File: src/rtl/dev_arbiter.sv
// Two-master arbiter sharing one RAM/VGA device bus with round-robin grant and strobe/ack handshake.
// Optional abort timer compiled in with `define ARB_TIMEOUT_EN (default build waits for ack indefinitely).
//
// state    | meaning
// IDLE     | no owner; pick an eligible requester, latch its command
// ISSUE    | wait for target ack low, then raise the single strobe
// WAIT_ACK | strobe held until target ack (or timeout abort)
// RESP     | owner's done pulse, err/rdata valid alongside
module dev_arbiter #(
    parameter int unsigned TIMEOUT_CYCLES = 1024,
    parameter int unsigned RD_BIT         = 0,
    parameter int unsigned WR_BIT         = 1,
    parameter int unsigned ACK_BIT        = 0
) (
    input  logic        clk,
    input  logic        rst,
    input  logic        m0_req,
    input  logic        m0_we,
    input  logic        m0_dev,
    input  logic [31:0] m0_addr,
    input  logic [31:0] m0_wdata,
    output logic        m0_done,
    output logic        m0_err,
    output logic [31:0] m0_rdata,
    input  logic        m1_req,
    input  logic        m1_we,
    input  logic        m1_dev,
    input  logic [31:0] m1_addr,
    input  logic [31:0] m1_wdata,
    output logic        m1_done,
    output logic        m1_err,
    output logic [31:0] m1_rdata,
    input  logic [31:0] ram_stat,
    output logic [31:0] ram_ctrl,
    input  logic [31:0] vga_stat,
    output logic [31:0] vga_ctrl,
    output logic [31:0] addr,
    input  logic [31:0] data_in,
    output logic [31:0] data_out,
    output logic        busy,
    output logic        owner
);

    typedef enum logic [1:0] {IDLE, ISSUE, WAIT_ACK, RESP} state_t;

    localparam logic [31:0] RD_MASK = 32'd1 << RD_BIT;
    localparam logic [31:0] WR_MASK = 32'd1 << WR_BIT;

    state_t      state;
    logic        lat_we;
    logic        lat_dev;
    logic [31:0] lat_addr;
    logic [31:0] lat_wdata;
    logic        rr_m1_next;
    logic        m0_done_q;
    logic        m1_done_q;

    logic        m0_elig;
    logic        m1_elig;
    logic        grant_m1;
    logic        sel_we;
    logic        sel_dev;
    logic [31:0] sel_addr;
    logic [31:0] sel_wdata;
    logic        tgt_ack;
    logic        tmo_hit;
    logic        finish;
    logic        fin_err;
    logic        fin_capture;
    logic        unused_bits;

    assign unused_bits = ^{ram_stat, vga_stat, TIMEOUT_CYCLES};

    always_comb begin
        // a master that just saw done sits out one IDLE cycle so it can drop req
        m0_elig     = m0_req & ~m0_done_q;
        m1_elig     = m1_req & ~m1_done_q;
        grant_m1    = m1_elig & (~m0_elig | rr_m1_next);
        sel_we      = grant_m1 ? m1_we    : m0_we;
        sel_dev     = grant_m1 ? m1_dev   : m0_dev;
        sel_addr    = grant_m1 ? m1_addr  : m0_addr;
        sel_wdata   = grant_m1 ? m1_wdata : m0_wdata;
        tgt_ack     = lat_dev ? vga_stat[ACK_BIT] : ram_stat[ACK_BIT];
        finish      = ((state == ISSUE) && tmo_hit) ||
                      ((state == WAIT_ACK) && (tgt_ack || tmo_hit));
        fin_err     = !((state == WAIT_ACK) && tgt_ack);
        fin_capture = (state == WAIT_ACK) && tgt_ack && !lat_dev && !lat_we;
    end

`ifdef ARB_TIMEOUT_EN
    logic [31:0] tmo_cnt;

    assign tmo_hit = ((state == ISSUE) || (state == WAIT_ACK)) &&
                     (tmo_cnt == TIMEOUT_CYCLES - 1);

    always_ff @(posedge clk or posedge rst) begin
        if (rst) begin
            tmo_cnt <= '0;
        end else if ((state == ISSUE) || (state == WAIT_ACK)) begin
            tmo_cnt <= tmo_cnt + 32'd1;
        end else begin
            tmo_cnt <= '0;
        end
    end
`else
    assign tmo_hit = 1'b0;
`endif

    always_ff @(posedge clk or posedge rst) begin
        if (rst) begin
            state      <= IDLE;
            lat_we     <= 1'b0;
            lat_dev    <= 1'b0;
            lat_addr   <= '0;
            lat_wdata  <= '0;
            rr_m1_next <= 1'b0;
            m0_done_q  <= 1'b0;
            m1_done_q  <= 1'b0;
            m0_done    <= 1'b0;
            m0_err     <= 1'b0;
            m0_rdata   <= '0;
            m1_done    <= 1'b0;
            m1_err     <= 1'b0;
            m1_rdata   <= '0;
            ram_ctrl   <= '0;
            vga_ctrl   <= '0;
            addr       <= '0;
            data_out   <= '0;
            busy       <= 1'b0;
            owner      <= 1'b0;
        end else begin
            m0_done_q <= m0_done;
            m1_done_q <= m1_done;
            case (state)
                IDLE: begin
                    if (m0_elig || m1_elig) begin
                        owner      <= grant_m1;
                        rr_m1_next <= ~grant_m1;
                        lat_we     <= sel_we;
                        lat_dev    <= sel_dev;
                        lat_addr   <= sel_addr;
                        lat_wdata  <= sel_wdata;
                        busy       <= 1'b1;
                        // VGA has no read path: answer immediately with an error
                        if (sel_dev && !sel_we) begin
                            state <= RESP;
                            if (grant_m1) begin
                                m1_done <= 1'b1;
                                m1_err  <= 1'b1;
                            end else begin
                                m0_done <= 1'b1;
                                m0_err  <= 1'b1;
                            end
                        end else begin
                            state <= ISSUE;
                        end
                    end
                end
                ISSUE, WAIT_ACK: begin
                    if (finish) begin
                        ram_ctrl <= '0;
                        vga_ctrl <= '0;
                        addr     <= '0;
                        data_out <= '0;
                        state    <= RESP;
                        if (owner) begin
                            m1_done <= 1'b1;
                            m1_err  <= fin_err;
                            if (fin_capture) m1_rdata <= data_in;
                        end else begin
                            m0_done <= 1'b1;
                            m0_err  <= fin_err;
                            if (fin_capture) m0_rdata <= data_in;
                        end
                    end else if ((state == ISSUE) && !tgt_ack) begin
                        if (lat_dev) vga_ctrl <= WR_MASK;
                        else         ram_ctrl <= lat_we ? WR_MASK : RD_MASK;
                        addr     <= lat_addr;
                        data_out <= lat_we ? lat_wdata : '0;
                        state    <= WAIT_ACK;
                    end
                end
                RESP: begin
                    m0_done <= 1'b0;
                    m1_done <= 1'b0;
                    busy    <= 1'b0;
                    state   <= IDLE;
                end
                default: state <= IDLE;
            endcase
        end
    end

endmodule

File: config.mk
export PLATFORM = ihp-sg13g2
export DESIGN_NAME = dev_arbiter
export DESIGN_NICKNAME = d
export VERILOG_FILES = /design/src/rtl/dev_arbiter.sv
export SDC_FILE = /design/constraint.sdc
export NUM_CORES = 1
export LEC_CHECK = 0
export BUFFER_PORTS_ARGS = -buffer_cell sg13g2_buf_4
export CAP_MARGIN = 15
export CORE_MARGIN = 20
export CORE_UTILIZATION = 44
export CTS_CLUSTER_DIAMETER = 200
export DETAILED_ROUTE_END_ITERATION = 12
export PLACE_DENSITY = 0.78
export SYNTH_ARGS = -nofsm -noshare
export SYNTH_HDL_FRONTEND = slang
export SYNTH_SLANG_ARGS = --single-unit
File: constraint.sdc
create_clock -name clk -period 4.9 [get_ports clk]
set_input_delay 0.98 -clock clk [delete_from_list [all_inputs] [get_ports clk]]
set_output_delay 0.98 -clock clk [all_outputs]
set_load 0.005 [all_outputs]
* After elaboration in Yosys (flattened, before gate mapping)
Index checks and enable logic that the tools add are counted.
** Storage, ports and cells
- Memory bits (writable) :: 0
- Bits of input ports :: 232
- Register bits :: 269
- ROM bits :: 0
- Logic and storage cells :: 112
- Latch bits :: 0
- Output and inout bits :: 198
- Memories kept :: 0
** Cells by class
- Multiply operators :: 0
- $lt $le $gt $ge :: 0
- Div/mod/pow operators :: 0
- Mux-type cells :: 42
- Bitwise gates (word level) :: 9
- Eq/ne operators :: 12
- Shifts and indexed selects :: 0
- Reductions and logical operators :: 29
- $add $sub $neg :: 0
** Operators by type and width (count)
- two-way mux 32 bit :: 13
- two-way mux 1 bit :: 18
- != test 2 bit (second input constant) :: 7
- AND reduction 6 bit :: 2
- two-way mux 2 bit :: 5
- AND reduction 5 bit :: 2
- AND reduction 2 bit :: 4
- AND reduction 4 bit :: 2
- nonzero test 2 bit :: 4
- one-hot mux 1 bit (2 select lines) :: 3
- one-hot mux 1 bit (3 select lines) :: 2
- one-hot mux 2 bit (3 select lines) :: 1
- AND reduction 3 bit :: 2
- logical AND 1 bit :: 5
- logical NOT 1 bit :: 5
- inverter 1 bit :: 5
- equality test 2 bit (second input constant) :: 2
- bitwise AND 1 bit :: 3
- != test 3 bit (second input constant) :: 1
- equality test 2 x 1 -> 1 bit (second input constant) :: 1
- logical NOT 2 bit :: 1
- != test 2 x 1 -> 1 bit (second input constant) :: 1
- OR reduction 2 bit :: 1
- logical OR 1 bit :: 1
- OR 1 bit :: 1

* Longest topological paths before layout
Gate-level depths: netlist (run 1).
- Depth in word-level cells :: 11
- Depth in mapped cells :: 8
- Mapped depth without buffers :: 4

* Worst setup path after synthesis (run 1)
Ideal clock, no wire load.
- Kind :: input -> register
- From :: input port ram_stat[0]
- To :: register m1_rdata[0]
- Path buffers :: 4
- Cell stages on the path :: 8
- Required time :: 4.778 ns
- Data arrival time :: 1.758 ns
- Path slack :: 3.021 ns
- Setup time :: 0.122 ns
- Cell sequence :: mux2_2 -> buf_8 -> and2_2 -> buf_8 -> nand3_1 -> buf_4 -> buf_16 -> mux2_1
** On the way
- Word-level cells in the longest chain between the ends :: 5
** RTL lines
- from (decl) :: RTL line 33 : input logic [31:0] ram_stat,
- two-way mux 1 bit * :: RTL line 83 : tgt_ack = lat_dev ? vga_stat[ACK_BIT] : ram_stat[ACK_BIT];
- logical AND 1 bit * :: RTL line 85, 87
- logical AND 1 bit (2 in a row) :: RTL line 87 : fin_capture = (state == WAIT_ACK) && tgt_ack && !lat_dev && !lat_we;
- AND reduction 4 bit (no source line) *
- to (signal assigned) :: RTL line 169 : if (fin_capture) m1_rdata <= data_in;
- to (decl) :: RTL line 32 : output logic [31:0] m1_rdata,
Every way passes the cells marked *; elsewhere a longest branch is shown, timed or not.
A chain may end at the register's enable or synchronous reset.

* Final worst setup path (run 1)
- From :: input port ram_stat[0]
- To :: register m0_rdata[26]
** On the way
- Word-level cells in the longest chain between the ends :: 5
** RTL lines
- two-way mux 1 bit * :: RTL line 83
- logical AND 1 bit * :: RTL line 85, 87
- logical AND 1 bit (2 in a row) :: RTL line 87
- AND reduction 4 bit (no source line) *
- to (signal assigned) :: RTL line 173 : if (fin_capture) m0_rdata <= data_in;
- to (decl) :: RTL line 24 : output logic [31:0] m0_rdata,
Marks and branches as above.

==> results of run 1 <==
==> final cells by class <==
type	count	share of cell area, %
Tie cell	61	2.01
Clock buffer	33	6.32
Multi-Input combinational cell	384	19.6
Timing Repair Buffer	395	23.2
Sequential cell	208	46.4
Inverter	104	2.58
==> routing by layer <==
layer	vias to the layer above	GRT usage (%)	routed length, µm
Metal5	-	0	0
Metal1	3509	-	-
Metal4	0	0	612
Metal2	3070	21.1	19100
Metal3	103	16.0	18800
==> state kept, by name (all words and copies together) (netlist names) <==
name / cells
owner: 1
m0_done_q: 1
addr: 32
m0_done: 1
ram_ctrl: 2
m1_done_q: 1
m1_done: 1
lat_we: 1
m0_rdata: 32
m1_err: 1
state: 2
busy: 1
lat_dev: 1
m1_rdata: 32
lat_addr: 32
vga_ctrl: 1
m0_err: 1
data_out: 32
lat_wdata: 32
rr_m1_next: 1
==> layout by cell type (no fill, tap or decap) <==
master,n
sg13g2_a21oi_1,9
sg13g2_nand4_1,1
sg13g2_buf_8,5
sg13g2_and2_2,1
sg13g2_buf_16,28
sg13g2_and2_1,32
sg13g2_a221oi_1,1
sg13g2_buf_4,306
sg13g2_or3_1,1
sg13g2_nand2_1,39
sg13g2_nand2_2,1
sg13g2_mux2_2,1
sg13g2_nor2b_1,5
sg13g2_o21ai_1,101
sg13g2_a21o_1,35
sg13g2_mux2_1,67
sg13g2_nor2_1,6
sg13g2_a22oi_1,68
sg13g2_or2_1,1
sg13g2_inv_1,104
sg13g2_nand3_1,2
sg13g2_tielo,61
sg13g2_a21oi_2,1
sg13g2_and3_1,1
sg13g2_dfrbpq_1,208
sg13g2_nand2b_1,10
sg13g2_nand3b_1,1
sg13g2_buf_1,89
==> logic make-up after synthesis <==
| kind of cell | Yosys count |
|---|---|
| AOI/OAI and AO/OA | 215 |
| and+or+nand+nor | 101 |
| other | 1 |
| DFF | 208 |
| muxes | 68 |
| buffers and inverters | 214 |
==> worst paths after layout <==
check | startpoint | endpoint | slack (ns) | cells after the start
worst max-delay path | ram_stat[0] | m0_rdata[26] | 2.50 | 8
worst min-delay path | m1_done | m1_done_q | 0.23 | 0
worst max register to register | lat_dev | m0_rdata[26] | 2.96 | 7
worst min register to register | m1_done | m1_done_q | 0.23 | 0
max in group asynchronous | rst | data_out[7] | 2.74 | 7
min in group asynchronous | rst | m1_rdata[29] | 1.02 | 2
==> power breakdown <==
part / internal, mW / total (mW) / switching (mW)
Sequential: 3.38 / 3.65 / 0.272
Clock: 0.899 / 1.37 / 0.468
Combinational: 0.914 / 1.64 / 0.731
==> impl_metrics.csv, run 1 <==
group,metric,value,unit
outcome,status,"finished clean",
job,timing.max_cap.violations,0,
finish,final_nets,1417,
critical_path,critical_path_buf_inv_count,4,
clocking,cts_hold_buffers,0,
route,routed_vias_inst,5.64,
timing,final.setup.tns,0,ns
yosys,count_leader_synth,"sg13g2_dfrbpq_1",
critical_path,timing.critical_path.cells,"buf_4 -> mux2_2 -> and2_2 -> nand3_1 -> buf_1 -> buf_1 -> buf_1 -> mux2_1",
yosys,post_synth_xor_area_fraction,0,%
yosys,synth.largest_area_cell,"sg13g2_dfrbpq_1",
floorplan,io_pins,430,
grt,grt_start_max_net_pins,9,
finish,diodes_inserted,0,
timing,max_freq,416,MHz
yosys,mux_share_of_post_synthesis_cell_area,7.59,%
route,antenna_left,0,
floorplan,tapcell.inserted,0,
placed_design,placedInstanceArea,20600,µm²
timing,max-slew-margin-rel,78.6,%
timing,final.setup_skew,0.0126,ns
power_and_ir_drop,post-layout-total-power,6.67,mW
timing,timing_max_transition_violations_final,0,
route,route.final.wire_length,38500,µm
power_and_ir_drop,power_density_over_cell_area,303,nW/µm²
placed_design,gpl.final_weighted_congestion,0.612,
yosys,synthTopCellsByCount,"sg13g2_dfrbpq_1, sg13g2_inv_1, sg13g2_o21ai_1",
placed_design,hpwlAfterDp,32100,µm
finish,multi_input_area,4300,µm²
floorplan,initial_utilization,44.9,%
hold_path,hold_path_class,"reg2reg",
timing,timing.hold.ws,0.231,ns
floorplan,dieArea,54000,µm²
floorplan,height_of_the_die,232,µm
yosys,cell_area_after_technology_mapping,16300,µm²
finish,drive_above_1_share,28.9,%
route,dr.pass1.iters,4,
yosys,yosys_most_used_dff,"sg13g2_dfrbpq_1",
yosys,number_of_instances_in_the_synthesized_netlist,807,
yosys,combinational_family_with_the_most_area_after_synthesis,"compound AO/OA/AOI/OAI gates",
power_and_ir_drop,vdd_ir_drop_max,4440,µV
route,initial_detailed_routing_violation_count,310,
yosys,post_synth.cell_area_avg,20.2,µm²
yosys,yosysSeqAreaShare,62.6,%
floorplan,placement_rows,50,
grt,grt_pass1_wl,56600,µm
clocking,cts.sink_count,208,
timing,final_hold_viol_count,0,
clocking,clockRootBuffer,"sg13g2_buf_8",
critical_path,crit_arrival,2.57,ns
clocking,clock_insertion_delay_at_the_later_pin_of_the_skew_report,0.30,ns
critical_path,crit_type,"in2reg",
finish,fillers,1788,
timing,timing.final.crit_share,49.0,%
critical_path,timing.critical_path.to_type,"flip-flop",
yosys,netlist-cell-type-count,29,
finish,layout-area-overhead-vs-synth,34.9,%
yosys,synth_seq_cells,208,
yosys,synth-compound-area-share,13.6,%
critical_path,cp_slowest_cell,"sg13g2_nand3_1",
clocking,cts_htree_levels,2,
timing,rsz0062_at_grt,"false",
finish,layout.area.seq,10200,µm²
timing,worstMarginPinSlew,0.537,ns
yosys,synth_simple_gate_area_share,5.23,%
critical_path,critical_path_peak_fanout,8,
critical_path,critical_path.most_common_cell,"sg13g2_buf_1",
clocking,clkSlewWorstSetupHoldPaths,0.03,ns
grt,grt_pass1_vias,7252,
clocking,postCtsSetupRepairBufs,0,
finish,final_design_area_no_fill,22000,µm²
critical_path,critical_path.startpoint_type,"input port",
finish,postLayoutCoreUtil,60.6,%
placed_design,pre_cts_slack,2.19,ns
placed_design,io_buffer_count,306,
clocking,cts.path.max_buffers,3,
route,via_count,6682,
clocking,cts_repair_resize_count,0,
grt,antenna_found_initial,0,
yosys,synth_top_area_share,62.6,%
grt,overflow,0,
placed_design,dp_cells,1152,
route,post_route_drc,0,
floorplan,design.core.area,36300,µm²
critical_path,crit_path_max_incr_delay,0.37,ns
critical_path,required,5.07,ns
route,route.detailed.wl_per_inst,32.5,µm
timing,drv_fanout,0,
floorplan,die_width,232,µm
grt,total_routing_usage_gr,9.17,%
clocking,cts_buffers,31,
timing,finalWorstPathRequiredPeriod,2.40,ns
yosys,synth_warn,1,
power_and_ir_drop,power.leakage,1090,nW
finish,final-instance-count-excl-fill,1185,
critical_path,worst_path_dominant_cell_family,"buffers and inverters",
yosys,synth.area.top_cells,"sg13g2_dfrbpq_1, sg13g2_mux2_1, sg13g2_o21ai_1, sg13g2_a22oi_1, sg13g2_inv_1",
timing,finalSetupViolCount,0,
timing,setup_slack,2.50,ns
clocking,tritoncts,"built",
No activity file was read; power rests on OpenSTA's default activity.
==> run 2: changes to the inputs <==
--- a/config.mk
+++ b/config.mk
@@ -8,10 +8,10 @@
 export BUFFER_PORTS_ARGS = -buffer_cell sg13g2_buf_4
 export CAP_MARGIN = 15
 export CORE_MARGIN = 20
-export CORE_UTILIZATION = 44
+export CORE_UTILIZATION = 49
 export CTS_CLUSTER_DIAMETER = 200
 export DETAILED_ROUTE_END_ITERATION = 12
-export PLACE_DENSITY = 0.78
+export PLACE_DENSITY = 0.83
 export SYNTH_ARGS = -nofsm -noshare
 export SYNTH_HDL_FRONTEND = slang
 export SYNTH_SLANG_ARGS = --single-unit
==> constraint.sdc (replaced) <==
create_clock -name clk -period 2.3 [get_ports clk]
set_input_delay 0.46 -clock clk [delete_from_list [all_inputs] [get_ports clk]]
set_output_delay 0.46 -clock clk [all_outputs]
set_load 0.005 [all_outputs]
==> run 2 against run 1 <==
  * Final cell count up 1.7%
  * Via count rose by 2.5%
  * First-iteration DRC count up 10%
  * Global-route usage up 1.2 points
  * Routed wire length rose by 3.9%
  * Combinational power rose by 120%
  * Clock skew fell by 0.0043 ns
  * Final area grew 1.0%
  * Total power increased by 120%
  * Die area down 8.5%
  * Clock-buffer cell count did not move
  * Largest cell class unchanged
==> impl_metrics.csv, run 2 (synthesized netlist as in run 1, its figures left out) <==
group,metric,value,unit
clocking,postCtsSetupRepairBufs,0,
route,initial_detailed_routing_violation_count,341,
timing,max_freq,672,MHz
hold_path,hold_path_class,"reg2reg",
critical_path,required,2.48,ns
clocking,cts_repair_resize_count,0,
grt,globalRoutemetal3Util,17.4,%
floorplan,io_pins,430,
route,via_count,6848,
grt,antenna_found_initial,0,
grt,total_routing_usage_gr,10.4,%
clocking,tritoncts,"built",
critical_path,critical_path.startpoint_type,"flip-flop",
clocking,cts.sink_count,208,
floorplan,die_width,222,µm
route,post_route_drc,0,
finish,final_nets,1437,
clocking,clock_insertion_delay_at_the_later_pin_of_the_skew_report,0.30,ns
clocking,cts_hold_buffers,0,
clocking,clkSlewWorstSetupHoldPaths,0.03,ns
grt,overflow,0,
critical_path,crit_path_max_incr_delay,0.38,ns
timing,final.setup.tns,0,ns
clocking,cts_buffers,31,
floorplan,dieArea,49400,µm²
power_and_ir_drop,post-layout-total-power,14.3,mW
critical_path,worst_path_dominant_cell_family,"simple AND/OR/NAND/NOR gates",
placed_design,io_buffer_count,306,
finish,layout-area-overhead-vs-synth,36.3,%
route,routed-wl-metal3,18700,µm
critical_path,critical_path_peak_fanout,8,
clocking,clockRootBuffer,"sg13g2_buf_8",
critical_path,cp_slowest_cell,"sg13g2_nand3_1",
grt,metal4_usage,0.207,%
power_and_ir_drop,internal-power,11.1,mW
power_and_ir_drop,power_density_over_cell_area,646,nW/µm²
power_and_ir_drop,p_seq_share,54.6,%
placed_design,gpl.final_weighted_congestion,0.621,
job,timing.max_cap.violations,0,
power_and_ir_drop,power.clock.fraction,20.3,%
placed_design,hpwlAfterDp,33100,µm
critical_path,timing.critical_path.to_type,"flip-flop",
floorplan,placement_rows,47,
timing,worstMarginPinSlew,0.427,ns
power_and_ir_drop,vdd_ir_drop_max,7890,µV
route,dr.pass1.iters,4,
grt,grt_start_max_net_pins,9,
grt,grt_util_metal2,24.6,%
floorplan,tapcell.inserted,0,
route,route.final.wire_length,40000,µm
critical_path,timing.critical_path.cells,"mux2_2 -> and2_2 -> nand3_1 -> buf_1 -> mux2_1",
finish,drive_above_1_share,29.9,%
critical_path,critical_path_buf_inv_count,1,
timing,timing_max_transition_violations_final,0,
finish,diodes_inserted,0,
finish,layout_common_cells,"sg13g2_buf_4, sg13g2_dfrbpq_1, sg13g2_inv_1",
clocking,cts.path.max_buffers,3,
route,routed_vias_inst,5.68,
grt,grt_pass1_wl,57600,µm
grt,busiest_layer,"Metal2",
outcome,status,"finished clean",
route,route.detailed.wl_per_inst,33.2,µm
floorplan,initial_utilization,50.4,%
grt,grt_pass1_vias,7443,
clocking,cts_htree_levels,2,
finish,layout.cells.most_common,"sg13g2_buf_4",
timing,max-slew-margin-rel,83.0,%
route,antenna_left,0,
timing,drv_fanout,0,
finish,final-instance-count-excl-fill,1205,
floorplan,height_of_the_die,222,µm
timing,final.setup_skew,0.00825,ns
power_and_ir_drop,power.leakage,855,nW
route,routed-wl-metal4,913,µm
critical_path,crit_arrival,1.66,ns
placed_design,dp_cells,1172,
power_and_ir_drop,power.net_switching,3.22,mW
timing,finalSetupViolCount,0,
critical_path,crit_type,"reg2reg",
power_and_ir_drop,power.share.switching,22.4,%
route,metal2_wire_length,20400,µm
timing,timing.final.crit_share,64.7,%
timing,finalWorstPathRequiredPeriod,1.49,ns
timing,final_hold_viol_count,0,
power_and_ir_drop,combinationalPowerShare,25.2,%
timing,rsz0062_at_grt,"false",
floorplan,design.core.area,32300,µm²
-- run 2: path summary, 6_finish.rpt --
kind	from	cells past startpoint	end	slack (ns)
worst max register to register	lat_dev	5	m1_rdata[30]	0.81
worst min register to register	m1_done	0	m1_done_q	0.24
min in group asynchronous	rst	2	lat_wdata[23]	0.39
worst max-delay path	lat_dev	5	m1_rdata[30]	0.81
worst min-delay path	m1_done	0	m1_done_q	0.24
max in group asynchronous	rst	5	addr[30]	1.19
-- run 2: power groups by stage --
stage	sequential [mW]	combinational, mW	clock, mW
2_1_floorplan	7.67	1.67	0
3_3_place_gp	7.81	3.49	0
3_5_place_dp	7.86	3.59	0
4_1_cts	7.84	3.63	2.93
5_1_grt	7.95	3.95	3.05
6_report	7.83	3.61	2.91
-- run 2: area by class of cell --
type                    instances  area, µm²
clock buffers                  33       1390
fillers                      1341      10100
inverters                     104        572
multi-input cells             384       4300
flip-flops and latches        208      10200
tie cells                      61        443
repair buffers                415       5310
-- run 2: metrics by stage --
step                      setup WS [ns]  cell area, µm²  util (%)  hold WS, ns
final                             0.811           22200      68.7        0.239
after CTS                         0.789           22200      68.7        0.247
after global placement            0.525           20800      64.4        0.232
after detailed placement          0.522           20800      64.4        0.230
after global routing              0.668           22200      68.7        0.255
after floorplan                   0.719           16700         -        0.210
-- run 2: routing by layer --
layer,up-vias,share of wire [%]
Metal1,3553,-
Metal2,3151,51
Metal3,144,47
Metal4,0,2.3
Metal5,-,0
==> run 3: changes to the inputs <==
--- a/config.mk
+++ b/config.mk
@@ -5,13 +5,14 @@
 export SDC_FILE = /design/constraint.sdc
 export NUM_CORES = 1
 export LEC_CHECK = 0
+export ABC_AREA = 1
 export BUFFER_PORTS_ARGS = -buffer_cell sg13g2_buf_4
 export CAP_MARGIN = 15
 export CORE_MARGIN = 20
 export CORE_UTILIZATION = 49
 export CTS_CLUSTER_DIAMETER = 200
 export DETAILED_ROUTE_END_ITERATION = 12
-export PLACE_DENSITY = 0.83
+export PLACE_DENSITY = 0.82
 export SYNTH_ARGS = -nofsm -noshare
 export SYNTH_HDL_FRONTEND = slang
 export SYNTH_SLANG_ARGS = --single-unit
==> constraint.sdc (replaced) <==
create_clock -name clk -period 1.5 [get_ports clk]
set_input_delay 0.3 -clock clk [delete_from_list [all_inputs] [get_ports clk]]
set_output_delay 0.3 -clock clk [all_outputs]
set_load 0.005 [all_outputs]
==> run 3 against run 2 <==
  * Non-clock buffer count increased by 26
  * Via count increased by 14%
  * Hold slack got worse by 0.063 ns
  * Sequential share of layout area decreased by 1.6 points
  * Critical path type unchanged
  * Flip-flop and latch count unchanged
  * Synthesized area increased by 1.5%
  * Critical endpoint is now data_out[26]
==> impl_metrics.csv, run 3 <==
group,metric,value,unit
outcome,status,"finished clean",
hold_path,min_to,"lat_wdata[4]",
timing,final.setup_skew,0.00751,ns
yosys,count_leader_synth,"sg13g2_nand2_1",
timing,drv_fanout,0,
power_and_ir_drop,power.share.switching,24.3,%
yosys,synth_warn,1,
yosys,yosys_most_used_dff,"sg13g2_dfrbpq_1",
job,timing.max_cap.violations,0,
floorplan,placement_rows,47,
timing,timing.final.crit_share,86.8,%
yosys,number_of_instances_in_the_synthesized_netlist,994,
finish,layout-area-overhead-vs-synth,39.2,%
route,via_count,7789,
grt,grt_pass1_vias,8095,
power_and_ir_drop,p_seq_share,52.8,%
timing,finalSetupViolCount,0,
placed_design,io_buffer_count,306,
finish,diodes_inserted,0,
route,initial_detailed_routing_violation_count,360,
yosys,post_synth.cell_area_avg,16.6,µm²
critical_path,ff2ff_setup_slack,0.20,ns
power_and_ir_drop,power.net_switching,5.49,mW
grt,grt_start_max_net_pins,9,
clocking,cts.sink_count,208,
clocking,tritoncts,"built",
clocking,cts_buffers,31,
power_and_ir_drop,vdd_ir_drop_max,16100,µV
route,route.final.wire_length,40700,µm
placed_design,gpl.final_weighted_congestion,0.623,
critical_path,required,1.68,ns
finish,fillers,1410,
power_and_ir_drop,power_density_over_cell_area,983,nW/µm²
critical_path,destination_of_the_worst_register_to_register_timing_path,"data_out[26]",
finish,layout.cells.most_common,"sg13g2_buf_4",
grt,antenna_found_initial,0,
timing,final.setup.tns,0,ns
placed_design,hpwlAfterDp,33500,µm
timing,timing_max_transition_violations_final,0,
grt,overflow,0,
finish,layout_common_cells,"sg13g2_buf_4, sg13g2_nand2_1, sg13g2_dfrbpq_1",
hold_path,holdPathStages,3,
power_and_ir_drop,power.leakage,817,nW
power_and_ir_drop,post-layout-total-power,22.6,mW
finish,final_nets,1647,
floorplan,height_of_the_die,224,µm
route,route.detailed.wl_per_inst,28.8,µm
timing,max-slew-margin-rel,90.2,%
clocking,postCtsSetupRepairBufs,0,
floorplan,initial_utilization,50.7,%
yosys,cell_area_after_technology_mapping,16500,µm²
floorplan,design.core.area,32600,µm²
yosys,synthTopCellsByCount,"sg13g2_nand2_1, sg13g2_dfrbpq_1, sg13g2_inv_1",
route,dr.pass1.iters,5,
route,antenna_left,0,
clocking,cts.path.max_buffers,3,
clocking,cts_hold_buffers,0,
critical_path,crit_arrival,1.48,ns
critical_path,regToRegStartpoint,"lat_dev",
floorplan,io_pins,430,
route,post_route_drc,0,
critical_path,ff2ff_path_depth,9,
clocking,clock_insertion_delay_at_the_later_pin_of_the_skew_report,0.30,ns
yosys,synth_seq_cells,208,
timing,worstMarginPinSlew,0.245,ns
hold_path,hold_path_class,"in2reg",
timing,rsz0062_at_grt,"false",
grt,grt_pass1_wl,60300,µm
timing,finalWorstPathRequiredPeriod,1.30,ns
yosys,synth_top_area_share,61.6,%
power_and_ir_drop,internal-power,17.1,mW
timing,final_hold_viol_count,0,
critical_path,crit_type,"reg2reg",
yosys,synth.largest_area_cell,"sg13g2_dfrbpq_1",
power_and_ir_drop,power.clock.fraction,19.8,%
critical_path,crit_path_max_incr_delay,0.23,ns
critical_path,timing.critical_path.cells,"nor2_2 -> nand2b_2 -> nor2_2 -> nor2_1 -> buf_8 -> buf_2 -> buf_1 -> a21oi_1 -> a21oi_1",
clocking,cts_htree_levels,2,
critical_path,cp_slowest_cell,"sg13g2_dfrbpq_1",
floorplan,dieArea,50000,µm²
floorplan,die_width,224,µm
floorplan,tapcell.inserted,0,
finish,drive_above_1_share,28.3,%
critical_path,critical_path.startpoint_type,"flip-flop",
clocking,clkSlewWorstSetupHoldPaths,0.03,ns
clocking,clockRootBuffer,"sg13g2_buf_8",
critical_path,critical_path_peak_fanout,8,
critical_path,timing.critical_path.to_type,"flip-flop",
yosys,yosysSeqAreaShare,61.6,%
grt,total_routing_usage_gr,10.5,%
hold_path,holdCritStartpoint,"m0_wdata[4]",
clocking,cts_repair_resize_count,0,
yosys,synth.area.top_cells,"sg13g2_dfrbpq_1, sg13g2_nand2_1, sg13g2_o21ai_1, sg13g2_inv_1, sg13g2_a21oi_1",
yosys,netlist-cell-type-count,24,
power_and_ir_drop,combinationalPowerShare,27.4,%
route,routed_vias_inst,5.50,
timing,max_freq,768,MHz
==> run 3: cell count changes after synthesis, sizes merged, moves of 3 or more <==
cell / change
nand2: +204
a21oi: +56
inv: +34
nand3: +48
nor2: +6
nand2b: -5
a21o: -34
mux2: -67
o21ai: +26
nor2b: -4
and2: -32
buf: +3
a22oi: -44
==> run 3: logic make-up (layout without fill, tap and decap cells) <==
| group | Yosys count | after routing | synth area share (%) |
|---|---|---|---|
| multiplexers | 1 | 1 | 0.110 |
| other | 1 | 61 | 0.0439 |
| AO/OA/AOI/OAI | 218 | 218 | 12.2 |
| buffers and inverters | 251 | 612 | 11.2 |
| flip-flops | 208 | 208 | 61.6 |
| AND/OR/NAND/NOR | 315 | 315 | 14.8 |
==> run 3: critical path, delay by kind of cell (launching register included) <==
kind,cells,cell delay (ns)
flip-flops,1,0.23
buffers and inverters,3,0.34
AND/OR/NAND/NOR,4,0.45
AO/OA/AOI/OAI,2,0.15
==> run 3: area by class of cell <==
class / count / area (µm²) / area share, %
clock buffers: 33 / 1390 / 6.03
inverters: 138 / 773 / 3.36
multi-input cells: 534 / 4490 / 19.5
flip-flops and latches: 208 / 10200 / 44.3
tie cells: 61 / 443 / 1.92
repair buffers: 441 / 5720 / 24.9
==> run 3: metal layers <==
metal / track usage (%) / share of wire [%] / routed length (µm)
Metal3: 15.9 / 42 / 17200
Metal5: 0.0206 / 0.054 / 22
Metal2: 26.9 / 54 / 22200
Metal4: 0.453 / 3.4 / 1380
==> run 3: through the flow <==
stage | instance area [µm²] | cells | hold slack [ns] | setup WS, ns | utilization [%]
floorplan | 17000 | 1054 | 0.210 | 0.0789 | -
global placement | 21600 | 1382 | 0.219 | 0.108 | 66.4
detailed placement | 21600 | 1382 | 0.221 | 0.0654 | 66.4
CTS | 23000 | 1415 | 0.162 | 0.186 | 70.6
global route | 23000 | 1415 | 0.152 | 0.0706 | 70.6
finish | 23000 | 1415 | 0.176 | 0.198 | 70.6
==> run 3: worst max-delay path by stage <==
stage | start | end | slack (ns) | depth (start not counted)
4_1_cts | lat_dev | data_out[26] | 0.19 | 9
5_1_grt | lat_dev | data_out[26] | 0.07 | 9
2_1_floorplan | rst | addr[0] | 0.08 | 1
6_report | lat_dev | data_out[26] | 0.20 | 9
3_3_place_gp | m1_req | lat_addr[23] | 0.11 | 9
3_5_place_dp | m1_req | lat_addr[13] | 0.07 | 9
==> run 3: power by group through the flow <==
stage | Sequential, mW | Clock [mW] | Combinational (mW)
global route | 12.1 | 4.71 | 6.87
floorplan | 11.8 | 0 | 2.88
detailed placement | 12.0 | 0 | 6.18
global placement | 11.9 | 0 | 6.01
CTS | 11.9 | 4.52 | 6.25
finish | 11.9 | 4.49 | 6.19
